===== src/rtl/tiny_core_param.sv =====
// tiny_core_param: parametrised tiny load/store core with a loader-written
// instruction RAM, 16-bit three-operand ISA and valid/ready data ports.
module tiny_core_param #(
    parameter int DATA_WIDTH = 8,
    parameter int IMEM_DEPTH = 16,
    localparam int AW = $clog2(IMEM_DEPTH),
    localparam int SW = $clog2(DATA_WIDTH)
) (
    input  logic                  clk,
    input  logic                  rst,
    input  logic                  start,
    input  logic                  prog_we,
    input  logic [AW-1:0]         prog_addr,
    input  logic [15:0]           prog_data,
    input  logic [DATA_WIDTH-1:0] in_data,
    input  logic                  in_valid,
    output logic                  in_ready,
    output logic [DATA_WIDTH-1:0] out_data,
    output logic                  out_valid,
    input  logic                  out_ready,
    output logic [AW-1:0]         pc,
    output logic [2:0]            state,
    output logic                  halted
);

    typedef enum logic [2:0] {
        S_IDLE     = 3'd0,
        S_FETCH    = 3'd1,
        S_EXEC     = 3'd2,
        S_WAIT_IN  = 3'd3,
        S_WAIT_OUT = 3'd4,
        S_HALT     = 3'd5
    } state_e;

    typedef enum logic [2:0] {
        F_ADD  = 3'd0,
        F_SUB  = 3'd1,
        F_AND  = 3'd2,
        F_OR   = 3'd3,
        F_XOR  = 3'd4,
        F_SLL  = 3'd5,
        F_SRL  = 3'd6,
        F_SLTU = 3'd7
    } fn_e;

    state_e                state_q, state_d;
    logic [AW-1:0]         pc_q, pc_d;
    logic [15:0]           ir_q, ir_d;
    logic [DATA_WIDTH-1:0] out_data_q, out_data_d;
    logic                  out_valid_q, out_valid_d;
    logic [DATA_WIDTH-1:0] rf_q [8];
    logic [15:0]           imem [IMEM_DEPTH];

    logic                  rf_we;
    logic [DATA_WIDTH-1:0] rf_wdata;
    logic                  imem_we;

    logic [3:0]            op;
    logic [2:0]            rd, rs1, rs2;
    fn_e                   fn;
    logic [DATA_WIDTH-1:0] rs1_val, rs2_val;
    logic [DATA_WIDTH-1:0] imm6_sext, imm8_zext;
    logic [DATA_WIDTH-1:0] alu_res;
    logic [SW-1:0]         shamt;
    logic [AW-1:0]         pc_inc, target;

    assign op        = ir_q[15:12];
    assign rd        = ir_q[11:9];
    assign rs1       = ir_q[8:6];
    assign rs2       = ir_q[5:3];
    assign fn        = fn_e'(ir_q[2:0]);
    assign imm6_sext = DATA_WIDTH'($signed(ir_q[5:0]));
    assign imm8_zext = DATA_WIDTH'(ir_q[7:0]);
    assign target    = ir_q[AW-1:0];
    assign pc_inc    = pc_q + AW'(1);

    // x0 is hardwired to zero on the read side
    assign rs1_val = (rs1 == 3'd0) ? '0 : rf_q[rs1];
    assign rs2_val = (rs2 == 3'd0) ? '0 : rf_q[rs2];
    assign shamt   = rs2_val[SW-1:0];

    always_comb begin
        alu_res = '0;
        case (fn)
            F_ADD:   alu_res = rs1_val + rs2_val;
            F_SUB:   alu_res = rs1_val - rs2_val;
            F_AND:   alu_res = rs1_val & rs2_val;
            F_OR:    alu_res = rs1_val | rs2_val;
            F_XOR:   alu_res = rs1_val ^ rs2_val;
            F_SLL:   alu_res = rs1_val << shamt;
            F_SRL:   alu_res = rs1_val >> shamt;
            F_SLTU:  alu_res = DATA_WIDTH'(rs1_val < rs2_val);
            default: alu_res = '0;
        endcase
    end

    always_comb begin
        state_d     = state_q;
        pc_d        = pc_q;
        ir_d        = ir_q;
        out_data_d  = out_data_q;
        out_valid_d = out_valid_q;
        rf_we       = 1'b0;
        rf_wdata    = alu_res;
        imem_we     = 1'b0;
        case (state_q)
            S_IDLE, S_HALT: begin
                imem_we = prog_we;
                if (start) begin
                    state_d = S_FETCH;
                    pc_d    = '0;
                end
            end
            S_FETCH: begin
                ir_d    = imem[pc_q];
                state_d = S_EXEC;
            end
            S_EXEC: begin
                pc_d    = pc_inc;
                state_d = S_FETCH;
                case (op)
                    4'd0: rf_we = 1'b1;
                    4'd1: begin
                        rf_we    = 1'b1;
                        rf_wdata = rs1_val + imm6_sext;
                    end
                    4'd2: begin
                        rf_we    = 1'b1;
                        rf_wdata = imm8_zext;
                    end
                    // I/O advances pc only once the handshake completes
                    4'd3: begin
                        pc_d    = pc_q;
                        state_d = S_WAIT_IN;
                    end
                    4'd4: begin
                        pc_d        = pc_q;
                        out_data_d  = rs1_val;
                        out_valid_d = 1'b1;
                        state_d     = S_WAIT_OUT;
                    end
                    4'd5: if (rs1_val == '0) pc_d = target;
                    4'd6: if (rs1_val != '0) pc_d = target;
                    4'd7: pc_d = target;
                    4'd15: begin
                        pc_d    = pc_q;
                        state_d = S_HALT;
                    end
                    default: ;
                endcase
            end
            S_WAIT_IN: begin
                if (in_valid) begin
                    rf_we    = 1'b1;
                    rf_wdata = in_data;
                    pc_d     = pc_inc;
                    state_d  = S_FETCH;
                end
            end
            S_WAIT_OUT: begin
                if (out_ready) begin
                    out_valid_d = 1'b0;
                    pc_d        = pc_inc;
                    state_d     = S_FETCH;
                end
            end
            default: state_d = S_IDLE;
        endcase
    end

    always_ff @(posedge clk or posedge rst) begin
        if (rst) begin
            state_q     <= S_IDLE;
            pc_q        <= '0;
            ir_q        <= '0;
            out_data_q  <= '0;
            out_valid_q <= 1'b0;
        end else begin
            state_q     <= state_d;
            pc_q        <= pc_d;
            ir_q        <= ir_d;
            out_data_q  <= out_data_d;
            out_valid_q <= out_valid_d;
        end
    end

    always_ff @(posedge clk or posedge rst) begin
        if (rst) begin
            for (int i = 0; i < 8; i++) rf_q[i] <= '0;
        end else if (rf_we && rd != 3'd0) begin
            rf_q[rd] <= rf_wdata;
        end
    end

    // program RAM keeps its contents across reset
    always_ff @(posedge clk) begin
        if (imem_we) imem[prog_addr] <= prog_data;
    end

    assign in_ready  = (state_q == S_WAIT_IN);
    assign halted    = (state_q == S_HALT);
    assign out_valid = out_valid_q;
    assign out_data  = out_data_q;
    assign pc        = pc_q;
    assign state     = state_q;

endmodule

===== config.mk =====
export PLATFORM = ihp-sg13g2
export DESIGN_NAME = tiny_core_param
export DESIGN_NICKNAME = d
export VERILOG_FILES = /design/src/rtl/tiny_core_param.sv
export SDC_FILE = /design/constraint.sdc
export NUM_CORES = 1
export LEC_CHECK = 0
export BUFFER_PORTS_ARGS = -buffer_cell sg13g2_buf_2
export CORE_MARGIN = 20
export CORE_UTILIZATION = 56
export CTS_CLUSTER_DIAMETER = 80
export DETAILED_ROUTE_END_ITERATION = 10
export PLACE_DENSITY_LB_ADDON = 0.1
export SLEW_MARGIN = 25
export SYNTH_ARGS = -nofsm -noshare
export SYNTH_HDL_FRONTEND = slang
export SYNTH_SLANG_ARGS = --single-unit

===== constraint.sdc =====
create_clock -name clk -period 2.2 [get_ports clk]
set_input_delay 0.22 -clock clk [delete_from_list [all_inputs] [get_ports clk]]
set_output_delay 0.22 -clock clk [all_outputs]
set_load 0.01 [all_outputs]

==> results of run 1 <==
path summary, 6_finish.rpt:
path	from	end	slack, ns	cells after the start
worst max-delay path	ir_q[8]$_DFFE_PP0P_	rf_q[46]$_DFFE_PP0P_	-0.13	16
min in group asynchronous	rst	ir_q[14]$_DFFE_PP0P_	0.32	2
worst max register to register	ir_q[8]$_DFFE_PP0P_	rf_q[46]$_DFFE_PP0P_	-0.13	16
worst min register to register	out_valid$_DFFE_PP0P_	out_valid$_DFFE_PP0P_	0.31	2
max in group asynchronous	rst	rf_q[46]$_DFFE_PP0P_	1.35	4
worst min-delay path	prog_data[13]	imem[0][13]$_DFFE_PP_	0.10	2
cell usage in the layout, fill, tap and decap left out, types with 24 or more instances in the layout:
master,instances
a221oi_1,27
o21ai_1,79
buf_2,103
mux2_1,380
tiehi,256
dfrbpq_1,341
buf_1,240
mux4_1,86
buf_8,37
nand3_1,25
nor2_1,83
nand2_1,61
inv_1,24
a21oi_1,33
nand2b_1,27
buf_16,53
final cells by class:
class	instances	area, um^2	area share
flip-flops and latches	344	16900	0.416
multi-input cells	1011	15600	0.384
repair buffers	384	3630	0.0896
clock buffers	60	2480	0.0612
tie cells	256	1860	0.0458
inverters	23	131	0.00322
clock inverters	4	21.8	0.000537
critical path, cell delays in order, from the launching register on:
cell      delay, ns
dfrbpq_2       0.24
buf_8          0.11
mux2_1         0.16
o21ai_1        0.10
a221oi_1       0.09
buf_2          0.12
buf_8          0.09
buf_2          0.10
or2_1          0.14
a21oi_2        0.08
o21ai_1        0.11
a221oi_1       0.12
nand3_1        0.10
o21ai_1        0.13
nand4_1        0.25
buf_4          0.16
mux2_1         0.11
what timing repair did:
item	CTS	global route
gates resized for setup	37	34
hold buffers	0	0
setup buffers	19	7
pin swaps	23	30
endpoints found under the setup margin	56	74
endpoints found under the hold margin	0	0
registers in the layout, summed over array words and instances, names as in the netlist:
signal,flops
state,3
out_valid,1
imem,256
pc,4
rf_q,56
out_data,8
ir_q,16
routing by layer:
metal,routed length [um],vias up,global-route usage,share of wire
Metal5,26,-,0,0.00039
Metal4,2190,4,0.00115,0.033
Metal3,28200,339,0.161,0.43
Metal2,35600,6238,0.265,0.54
Metal1,-,6774,-,-
cell families after synthesis:
logic type | count (synthesis) | share of synthesized area
flip-flops | 344 | 0.492
multiplexers | 468 | 0.298
other | 1 | 0.000212
buffers and inverters | 216 | 0.0596
AO/OA/AOI/OAI | 185 | 0.0560
AND/OR/NAND/NOR | 339 | 0.0867
XOR/XNOR | 19 | 0.00805
power by group:
group          internal, W  switching (W)
clock network      0.00359        0.00184
logic              0.00516        0.00388
registers           0.0124        0.00111
stage by stage:
step	util	total power, W	instances	setup slack (ns)
after global routing	0.678	0.0291	2082	-0.252
after floorplan	-	0.0197	1827	0.158
after CTS	0.673	0.0277	2075	-0.0776
after global placement	0.626	0.0218	1992	-0.240
after detailed placement	0.626	0.0220	1992	-0.247
final	0.678	0.0279	2082	-0.129
==> metrics.md, run 1 <==
| Metric | Value |
|---|---|
| Outcome | `finished, violations left` |
| Failing checks | `negative setup slack` |
| Top cell type's share of synthesized area | `0.492` |
| Setup TNS Final | `-3.24 ns` |
| Fmax | `429 MHz` |
| Clk buf depth | `3` |
| Detailed Route Iter0 Violations | `between 700 and 800` |
| Post-placement cell area | `37,400 um^2` |
| Tapcells | `0` |
| Clock Tree Root | `buf_8` |
| Hold Worst Slack | `around 0.10 ns` |
| Final WS setup | `-0.129 ns` |
| DR vias | `around 13,000` |
| Routed Antenna Nets | `0` |
| RSZ-0062 raised after global routing | `true` |
| Mapped Cells | `1,572` |
| Worst VDD drop | `~12 mV` |
| #FFs+latches synth | `between 300 and 400` |
| Register area share after synthesis | `0.492` |
| Worst-Margin Slew | `between 0.4 and 0.5 ns` |
| Mean Syn Cell Area | `21.8 um^2` |
| Worst Skew | `between 0.01 and 0.015 ns` |
| WL final | `about 66,000 um` |
| Die X | `between 200 and 300 um` |
| Top-count cell post-synth | `mux2_1` |
| Skew-Pair Late Insertion Delay | `approximately 0.33 ns` |
| Ys Warns | `1` |
| Die height | `287 um` |
| Nets | `~2,100` |
| Area leader, netlist | `dfrbpq_1` |
| Row count | `64` |
| Post-route clock period utilization | `1.06` |
| Core ar. | `59,800 um^2` |
| Vias/cell | `between 6 and 7` |
| GRT Overall Usage | `0.104` |
| # port buffers | `~50` |
| Cell leakage power | `roughly 1500 nW` |
| Area of the die | `82,600 um^2` |
| List of most frequent post-synthesis cells | `382 x mux2_1, 344 x dfrbpq_1, 108 x buf_1, 92 x nor2_1, 86 x mux4_1` |
| Final Cell Area | `about 41,000 um^2` |
| Maximum capacitance violations | `0` |
| Required time of the critical path | `about 2.4 ns` |
| Yosys cell types | `37` |
| CTS tree | `built` |
| Fill cells | `2,660` |
| Pin count of the biggest net entering global routing | `9` |
| Crit path launch type | `flop` |
| CTS H-Tree Depth | `3` |
| Clock Sinks | `between 300 and 400` |
| Global-route wire length before repair | `~100,000 um` |
| Worst-path clk slew | `0.03 ns` |
| Initial antenna violation count | `0` |
| Detailed Place HPWL | `50,500 um` |
| IO Pins | `52` |
| CP Capture Type | `flop` |
| DRC viols | `0` |
| Hold Crit Class | `in -> reg` |
| Pwr dens | `a little under 700 nW/um^2` |
| Cell area after synthesis | `around 34,000 um^2` |
| Arr. time, crit path | `2.53 ns` |
| Synth top area cells | `dfrbpq_1 49%, mux2_1 20%, mux4_1 9.6%` |
| Slew Viols, Final | `0` |
| Final setup fails | `42` |
| Synth Flop Type | `dfrbpq_1` |
| GRT overflow | `0` |
| Initial core utilization | `0.573` |
| Cts bufs inserted | `54` |
| First-pass detailed-route iteration total | `5` |
| Share of cells above drive strength 1 | `0.123` |
| Slew margin rel. | `0.824` |
| Period minus WS final | `2.33 ns` |
| Vias in the first global route | `around 14,000` |
| Final Hold Fails | `0` |
| Critical-path maximum fanout | `7` |
| Critical path class | `reg -> reg` |
| # diodes | `0` |
| Layout area overhead | `18.3%` |
| WL/cell | `31.7 um` |
| Max-fanout violation count | `0` |
| Final Wtd Congestion | `just under 0.5` |
(Power assumes the default switching activity.)
==> run 2: changes to the inputs <==
--- a/config.mk
+++ b/config.mk
@@ -5,6 +5,8 @@
 export SDC_FILE = /design/constraint.sdc
 export NUM_CORES = 1
 export LEC_CHECK = 0
+export ABC_AREA = 1
+export ABC_CLOCK_PERIOD_IN_PS = 2200
 export BUFFER_PORTS_ARGS = -buffer_cell sg13g2_buf_2
 export CORE_MARGIN = 20
 export CORE_UTILIZATION = 56
==> run 2 against run 1 <==
  * Clock skew is 0.0025 ns lower
  * Register-to-register slack better by 0.10 ns
  * Flip-flop and latch count stayed put
  * The flow still finishes with violations (negative setup slack)
  * Highest routed layer unchanged
  * First-iteration DRC count is 82% higher
  * Critical path depth is 8 higher
  * Wire length is 19% higher
  * Power is 13% higher
  * Worst setup slack better by 0.10 ns
  * Via count is 33% higher
  * Cell area is 0.85% lower
==> metrics.md, run 2 <==
| Metric | Value |
|---|---|
| RSZ-0062 raised after global routing | `true` |
| Clock Tree Root | `buf_8` |
| DRC viols | `0 (unchanged)` |
| Slew margin rel. | `0.788 (-0.0358)` |
| Slew Viols, Final | `0 (unchanged)` |
| Hold Crit Class | `in -> reg` |
| Commonest non-fill, non-tap cell in the layout | `nand2_1` |
| Switching share of total power | `0.339 (+0.0945)` |
| Area leader, netlist | `dfrbpq_1` |
| Crit path launch type | `flop` |
| Share of cells above drive strength 1 | `0.115 (-0.00803)` |
| Vias/cell | `6.24 (-2.7%)` |
| Int Power | `0.0210 W (-0.77%)` |
| Maximum capacitance violations | `0 (unchanged)` |
| Worst-path clk slew | `0.03 ns (about the same)` |
| Gate power share | `0.390 (+0.066)` |
| DR vias | `17,805 (+33%)` |
| First-pass detailed-route iteration total | `5 (unchanged)` |
| WL final | `78,400 um (+19%)` |
| CTS H-Tree Depth | `3 (unchanged)` |
| Final WS setup | `-0.0262 ns (+0.103 ns)` |
| Clk pwr share | `0.170 (-0.024)` |
| Max incr delay on CP | `0.24 ns (about the same)` |
| Max reg flops | `256 (unchanged)` |
| Synth top area cells | `dfrbpq_1 50%, o21ai_1 11%, nand2_1 10%` |
| CP Capture Type | `flop` |
| Commonest non-fill, non-tap cells in the layout | `459 x nand2_1, 394 x o21ai_1, 339 x dfrbpq_1, 299 x buf_1, 256 x tiehi` |
| Ys Warns | `1 (unchanged)` |
| Largest regs | `imem: 256 flops, rf_q: 56 flops, ir_q: 16 flops` |
| Row count | `64 (unchanged)` |
| Pwr dens | `788 nW/um^2 (+14%)` |
| Global-route wire length before repair | `117,000 um (+17%)` |
| Routed Antenna Nets | `0 (unchanged)` |
| Register area share after synthesis | `0.496 (+0.00400)` |
| Synth Flop Type | `dfrbpq_1` |
| Skew-Pair Late Insertion Delay | `0.33 ns (about the same)` |
| Post-placement cell area | `36,900 um^2 (-1.5%)` |
| # port buffers | `51 (unchanged)` |
| Die X | `286 um (-0.35%)` |
| Worst Skew | `0.00961 ns (-0.00252 ns)` |
| Post-route clock period utilization | `1.01 (-0.0467)` |
| IO Pins | `52 (unchanged)` |
| Setup TNS Final | `-0.0262 ns (+3.22 ns)` |
| Clk buf depth | `3 (unchanged)` |
| Critical-path maximum fanout | `8 (+1)` |
| Nets | `2,883 (+37%)` |
| #FFs+latches synth | `344 (unchanged)` |
| Fin util | `0.675 (-0.00311)` |
| Worst-Margin Slew | `0.532 ns (+0.0897 ns)` |
| GRT Overall Usage | `0.122 (+0.0175)` |
| Worst R2R Path Depth | `24 (+8)` |
| # diodes | `0 (unchanged)` |
| Cell area after synthesis | `34,000 um^2 (-0.80%)` |
| Max-fanout violation count | `0 (unchanged)` |
| Core ar. | `59,600 um^2 (-0.39%)` |
| Clock Sinks | `344 (unchanged)` |
| Worst VDD drop | `26.8 mV (+120%)` |
| Initial core utilization | `0.571 (-0.00239)` |
| Period minus WS final | `2.23 ns (-0.103 ns)` |
| Hold depth | `3 (+1)` |
| Mapped Cells | `2,314 (+47%)` |
| Place WS | `-0.113 ns (+0.135 ns)` |
| Final Hold Fails | `0 (unchanged)` |
| Area of the die | `82,000 um^2 (-0.69%)` |
| Top cell type's share of synthesized area | `0.496 (+0.00400)` |
| Critical-path top delay cell | `dfrbpq_2` |
| GRT overflow | `0 (unchanged)` |
| Most frequent CP cell | `buf_1` |
| Crit-path cells | `inv_8 -> buf_2 -> a21oi_1 -> o21ai_1 -> nand3_1 -> nand2_2 -> buf_1 -> buf_1 -> buf_1 -> buf_1 -> buf_1 -> buf_1 -> buf_1 -> buf_1 -> buf_1 -> buf_1 -> buf_1 -> buf_1 -> buf_1 -> buf_1 -> buf_1 -> buf_1 -> buf_1 -> a21oi_1` |
| Final Wtd Congestion | `0.476 (-1.7%)` |
| Reg power frac | `0.440 (-0.042)` |
| Outcome | `finished, violations left` |
| Final setup fails | `1 (-98%)` |
| Fmax | `449 MHz (+4.6%)` |
| Detailed Place HPWL | `60,300 um (+20%)` |
| CTS tree | `built` |
| List of most frequent post-synthesis cells | `487 x nand2_1, 394 x o21ai_1, 344 x dfrbpq_1, 165 x nand3_1, 163 x buf_1` |
| NetSw | `0.0107 W (+57%)` |
| Cell leakage power | `1440 nW (-3.6%)` |
| Arr. time, crit path | `2.43 ns (-0.10 ns)` |
| Cts bufs inserted | `53 (-1.9%)` |
| Vias in the first global route | `17,037 (+23%)` |
| Top-count cell post-synth | `nand2_1` |
| Detailed Route Iter0 Violations | `1,373 (+82%)` |
| Die height | `286 um (-0.35%)` |
| Failing checks | `negative setup slack` |
| Layout area overhead | `18.2% (about the same)` |
| Yosys cell types | `35 (-5.4%)` |
| Mean Syn Cell Area | `14.7 um^2 (-33%)` |
| Biggest register | `imem` |
| Critical path class | `reg -> reg` |
| Final Cell Area | `40,200 um^2 (-0.85%)` |
| Tapcells | `0 (unchanged)` |
| Pin count of the biggest net entering global routing | `9 (unchanged)` |
| Required time of the critical path | `2.40 ns (about the same)` |
| WL/cell | `27.5 um (-13%)` |
| Initial antenna violation count | `0 (unchanged)` |
==> run 2: timing repair <==
action / CTS / global route
pin swaps: 0 / 32
resized for setup: 9 / 84
setup buffers: 4 / 59
hold buffers: 0 / 1
endpoints found under the setup margin: 55 / 220
hold endpoints to repair: 0 / 1
==> run 2: area by class of cell <==
| cell class | instances | area (um^2) |
|---|---|---|
| clock buffers | 58 | 2430 |
| fillers | 2957 | 19400 |
| clock inverters | 2 | 10.9 |
| multi-input cells | 1615 | 14500 |
| tie cells | 256 | 1860 |
| flip-flops and latches | 344 | 16900 |
| inverters | 149 | 887 |
| repair buffers | 430 | 3650 |
==> run 2: worst max-delay path: cells and delay by family (launching register included) <==
| kind | cells | cell delay [ns] |
|---|---|---|
| buffers and inverters | 19 | 1.43 |
| AOI/OAI and AO/OA | 3 | 0.21 |
| and+or+nand+nor | 2 | 0.22 |
| DFF | 1 | 0.24 |
==> run 2: metal layers <==
| metal | wire length (um) | global-route usage |
|---|---|---|
| Metal2 | 40300 | 0.306 |
| Metal3 | 33100 | 0.187 |
| Metal4 | 4880 | 0.00548 |
| Metal5 | 49 | 0 |
==> run 2: worst paths after layout <==
path | start | end | slack, ns
setup / recovery | ir_q[8]$_DFFE_PP0P_ | out_data[4]$_DFFE_PP0P_ | -0.03
hold / removal | prog_data[3] | imem[10][3]$_DFFE_PP_ | 0.08
setup reg to reg | ir_q[8]$_DFFE_PP0P_ | out_data[4]$_DFFE_PP0P_ | -0.03
hold reg to reg | imem[4][5]$_DFFE_PP_ | imem[4][5]$_DFFE_PP_ | 0.29
max in group asynchronous | rst | rf_q[38]$_DFFE_PP0P_ | 1.43
min in group asynchronous | rst | rf_q[8]$_DFFE_PP0P_ | 0.38
==> run 2: logic make-up (layout without fill, tap and decap cells) <==
logic type	Yosys count	count (layout)	share of synthesized area
XOR/XNOR	7	7	0.00299
AO/OA/AOI/OAI	618	618	0.175
AND/OR/NAND/NOR	976	976	0.235
flip-flops	344	344	0.496
other	1	256	0.000213
buffers and inverters	354	639	0.0834
multiplexers	14	14	0.00747
==> run 2: metrics by stage <==
stage                     hold slack, ns  cells  power (W)
after detailed placement           0.279   2731     0.0250
after global placement             0.275   2731     0.0247
after CTS                        0.00954   2795     0.0306
final                             0.0834   2854     0.0317
after floorplan                    0.266   2569     0.0218
after global routing              0.0273   2854     0.0333
==> run 2: power groups by stage <==
stage / clock network, W / logic (W) / registers, W
final: 0.00537 / 0.0124 / 0.0140
after detailed placement: 0 / 0.0110 / 0.0140
after global placement: 0 / 0.0108 / 0.0139
after floorplan: 0 / 0.00828 / 0.0135
after CTS: 0.00538 / 0.0113 / 0.0139
after global routing: 0.00560 / 0.0135 / 0.0142
==> run 3: changes to the inputs <==
--- a/config.mk
+++ b/config.mk
@@ -13,6 +13,7 @@
 export CTS_CLUSTER_DIAMETER = 80
 export DETAILED_ROUTE_END_ITERATION = 10
 export PLACE_DENSITY_LB_ADDON = 0.1
+export SKIP_CTS_REPAIR_TIMING = 1
 export SLEW_MARGIN = 25
 export SYNTH_ARGS = -nofsm -noshare
 export SYNTH_HDL_FRONTEND = slang
==> run 3 against run 2 <==
  * Combinational power hardly changed
  * Cell area is 0.18% lower
  * Global-route usage hardly changed
  * Clock skew is 0.0018 ns lower
  * Power is 0.24% lower
  * Worst hold slack hardly changed
  * Sequential power hardly changed
  * Fmax is 3.2% higher
  * Via count is 0.73% lower
  * Wire length is 0.53% lower
  * The run now ends clean
==> metrics.md, run 3 (synthesis gave the netlist of run 2 again) <==
| Metric | Value |
|---|---|
| Die X | `286 um (unchanged)` |
| Required time of the critical path | `2.40 ns (about the same)` |
| Hold Crit Class | `in -> reg` |
| Pin count of the biggest net entering global routing | `9 (unchanged)` |
| First-pass detailed-route iteration total | `5 (unchanged)` |
| CTS H-Tree Depth | `3 (unchanged)` |
| CTS tree | `built` |
| # port buffers | `51 (unchanged)` |
| IO Pins | `52 (unchanged)` |
| WL final | `78,000 um (-0.53%)` |
| WL/cell | `27.5 um (about the same)` |
| Nets | `2,870 (-0.45%)` |
| Arr. time, crit path | `2.36 ns (-0.07 ns)` |
| Critical-path maximum fanout | `8 (unchanged)` |
| Worst-path clk slew | `0.03 ns (about the same)` |
| Cts bufs inserted | `53 (unchanged)` |
| Layout area overhead | `18.0%` |
| Vias in the first global route | `17,003 (-0.20%)` |
| Maximum capacitance violations | `0 (unchanged)` |
| Share of cells above drive strength 1 | `0.117 (+0.00158)` |
| Final Cell Area | `40,100 um^2 (-0.18%)` |
| GRT overflow | `0 (unchanged)` |
| Global-route wire length before repair | `117,000 um (-0.18%)` |
| Final setup fails | `0 (-1)` |
| Post-route clock period utilization | `0.980 (-0.0314)` |
| Detailed Route Iter0 Violations | `1,373 (unchanged)` |
| Worst VDD drop | `26.8 mV (about the same)` |
| Cell leakage power | `1440 nW (+0.12%)` |
| Row count | `64 (unchanged)` |
| Initial core utilization | `0.571 (unchanged)` |
| Slew margin rel. | `0.794 (+0.00628)` |
| Commonest non-fill, non-tap cells in the layout | `461 x nand2_1, 394 x o21ai_1, 340 x dfrbpq_1, 282 x buf_1, 256 x tiehi` |
| Clk buf depth | `3 (unchanged)` |
| Largest regs | `imem: 256 flops, rf_q: 56 flops, ir_q: 16 flops` |
| DRC viols | `0 (unchanged)` |
| Final WS setup | `0.0429 ns (+0.0691 ns)` |
| Vias/cell | `6.22 (-0.28%)` |
| Period minus WS final | `2.16 ns (-0.0691 ns)` |
| Outcome | `completed` |
| Final Hold Fails | `0 (unchanged)` |
| # diodes | `0 (unchanged)` |
| Commonest non-fill, non-tap cell in the layout | `nand2_1` |
| Clock Tree Root | `buf_8` |
| DR vias | `17,675 (-0.73%)` |
| Detailed Place HPWL | `60,300 um (unchanged)` |
| CP Capture Type | `flop` |
| Slew Viols, Final | `0 (unchanged)` |
| Die height | `286 um (unchanged)` |
| Fmax | `464 MHz (+3.2%)` |
| Crit path launch type | `flop` |
| Max reg flops | `256 (unchanged)` |
| Clock Sinks | `344 (unchanged)` |
| Pwr dens | `788 nW/um^2 (about the same)` |
| Initial antenna violation count | `0 (unchanged)` |
| Skew-Pair Late Insertion Delay | `0.33 ns (about the same)` |
| Critical path class | `reg -> reg` |
| Post-placement cell area | `36,900 um^2 (unchanged)` |
| Final Wtd Congestion | `0.476 (unchanged)` |
| GRT Overall Usage | `0.121 (-0.000222)` |
| Worst Skew | `0.00779 ns (-0.00182 ns)` |
| Area of the die | `82,000 um^2 (unchanged)` |
| Worst-Margin Slew | `0.516 ns (-0.0157 ns)` |
| Routed Antenna Nets | `0 (unchanged)` |
| Biggest register | `imem` |
| RSZ-0062 raised after global routing | `true` |
| Max-fanout violation count | `0 (unchanged)` |
| Core ar. | `59,600 um^2 (unchanged)` |
| Place WS | `-0.113 ns (unchanged)` |
| Tapcells | `0 (unchanged)` |
## run 3: cell count changes in the layout (fill, tap and decap cells not counted), moves of 2 or more
cell,change
buf_1,-17
nand2_1,+2
buf_2,+2
nand2_2,-2
buf_8,+4
## run 3: where the power goes
| group | switching, W | total, W | internal, W |
|---|---|---|---|
| logic | 0.00762 | 0.0123 | 0.00469 |
| registers | 0.00121 | 0.0139 | 0.0127 |
| clock network | 0.00185 | 0.00537 | 0.00352 |
## run 3: final timing paths
kind / slack (ns) / cells after the start / end / start
setup reg to reg: 0.04 / 24 / rf_q[48]$_DFFE_PP0P_ / ir_q[8]$_DFFE_PP0P_
hold / removal: 0.08 / 3 / imem[10][3]$_DFFE_PP_ / prog_data[3]
max in group asynchronous: 1.44 / 4 / rf_q[38]$_DFFE_PP0P_ / rst
hold reg to reg: 0.29 / 2 / imem[4][5]$_DFFE_PP_ / imem[4][5]$_DFFE_PP_
min in group asynchronous: 0.38 / 3 / rf_q[8]$_DFFE_PP0P_ / rst
setup / recovery: 0.04 / 24 / rf_q[48]$_DFFE_PP0P_ / ir_q[8]$_DFFE_PP0P_
## run 3: cell type report
class | count | area, um^2
fill | 2973 | 19400
sequential | 344 | 16900
multi-input combinational | 1615 | 14500
timing repair buffer | 417 | 3580
clock buffer | 58 | 2430
tie | 256 | 1860
inverter | 149 | 889
clock inverter | 2 | 10.9
## run 3: layer usage
metal / GRT usage / vias to the layer above / wire length [um]
Metal5: 0 / - / 6
Metal4: 0.00495 / 2 / 4750
Metal3: 0.187 / 696 / 33100
Metal2: 0.306 / 8199 / 40200
Metal1: - / 8778 / -
## run 3: worst max-delay path, cell delays in order, from the launching register on
cell	delay, ns
dfrbpq_2	0.26
inv_8	0.04
buf_2	0.13
nand2_2	0.04
nand3_1	0.11
nand2_2	0.06
nand2_2	0.05
nand2_2	0.06
nand2_2	0.09
nand2_2	0.06
nand2_2	0.06
nand3_1	0.06
nand3_1	0.13
nand2_2	0.06
nand2_2	0.07
nand2_2	0.04
nand2_2	0.07
nand3_1	0.07
nand3_1	0.15
nand2_2	0.06
a21oi_2	0.05
nand2b_2	0.12
buf_8	0.10
nand2_2	0.03
o21ai_1	0.05
## run 3: stage by stage
| stage | cells | power [W] | hold slack, ns | util | setup TNS (ns) |
|---|---|---|---|---|---|
| 6_report | 2841 | 0.0316 | 0.0833 | 0.674 | 0 |
| 5_1_grt | 2841 | 0.0332 | 0.0273 | 0.674 | -2.22 |
| 4_1_cts | 2791 | 0.0304 | 0.00954 | 0.660 | -3.38 |
| 3_5_place_dp | 2731 | 0.0250 | 0.279 | 0.619 | -2.43 |
| 3_3_place_gp | 2731 | 0.0247 | 0.275 | 0.619 | -0.949 |
| 2_1_floorplan | 2569 | 0.0218 | 0.266 | - | 0 |
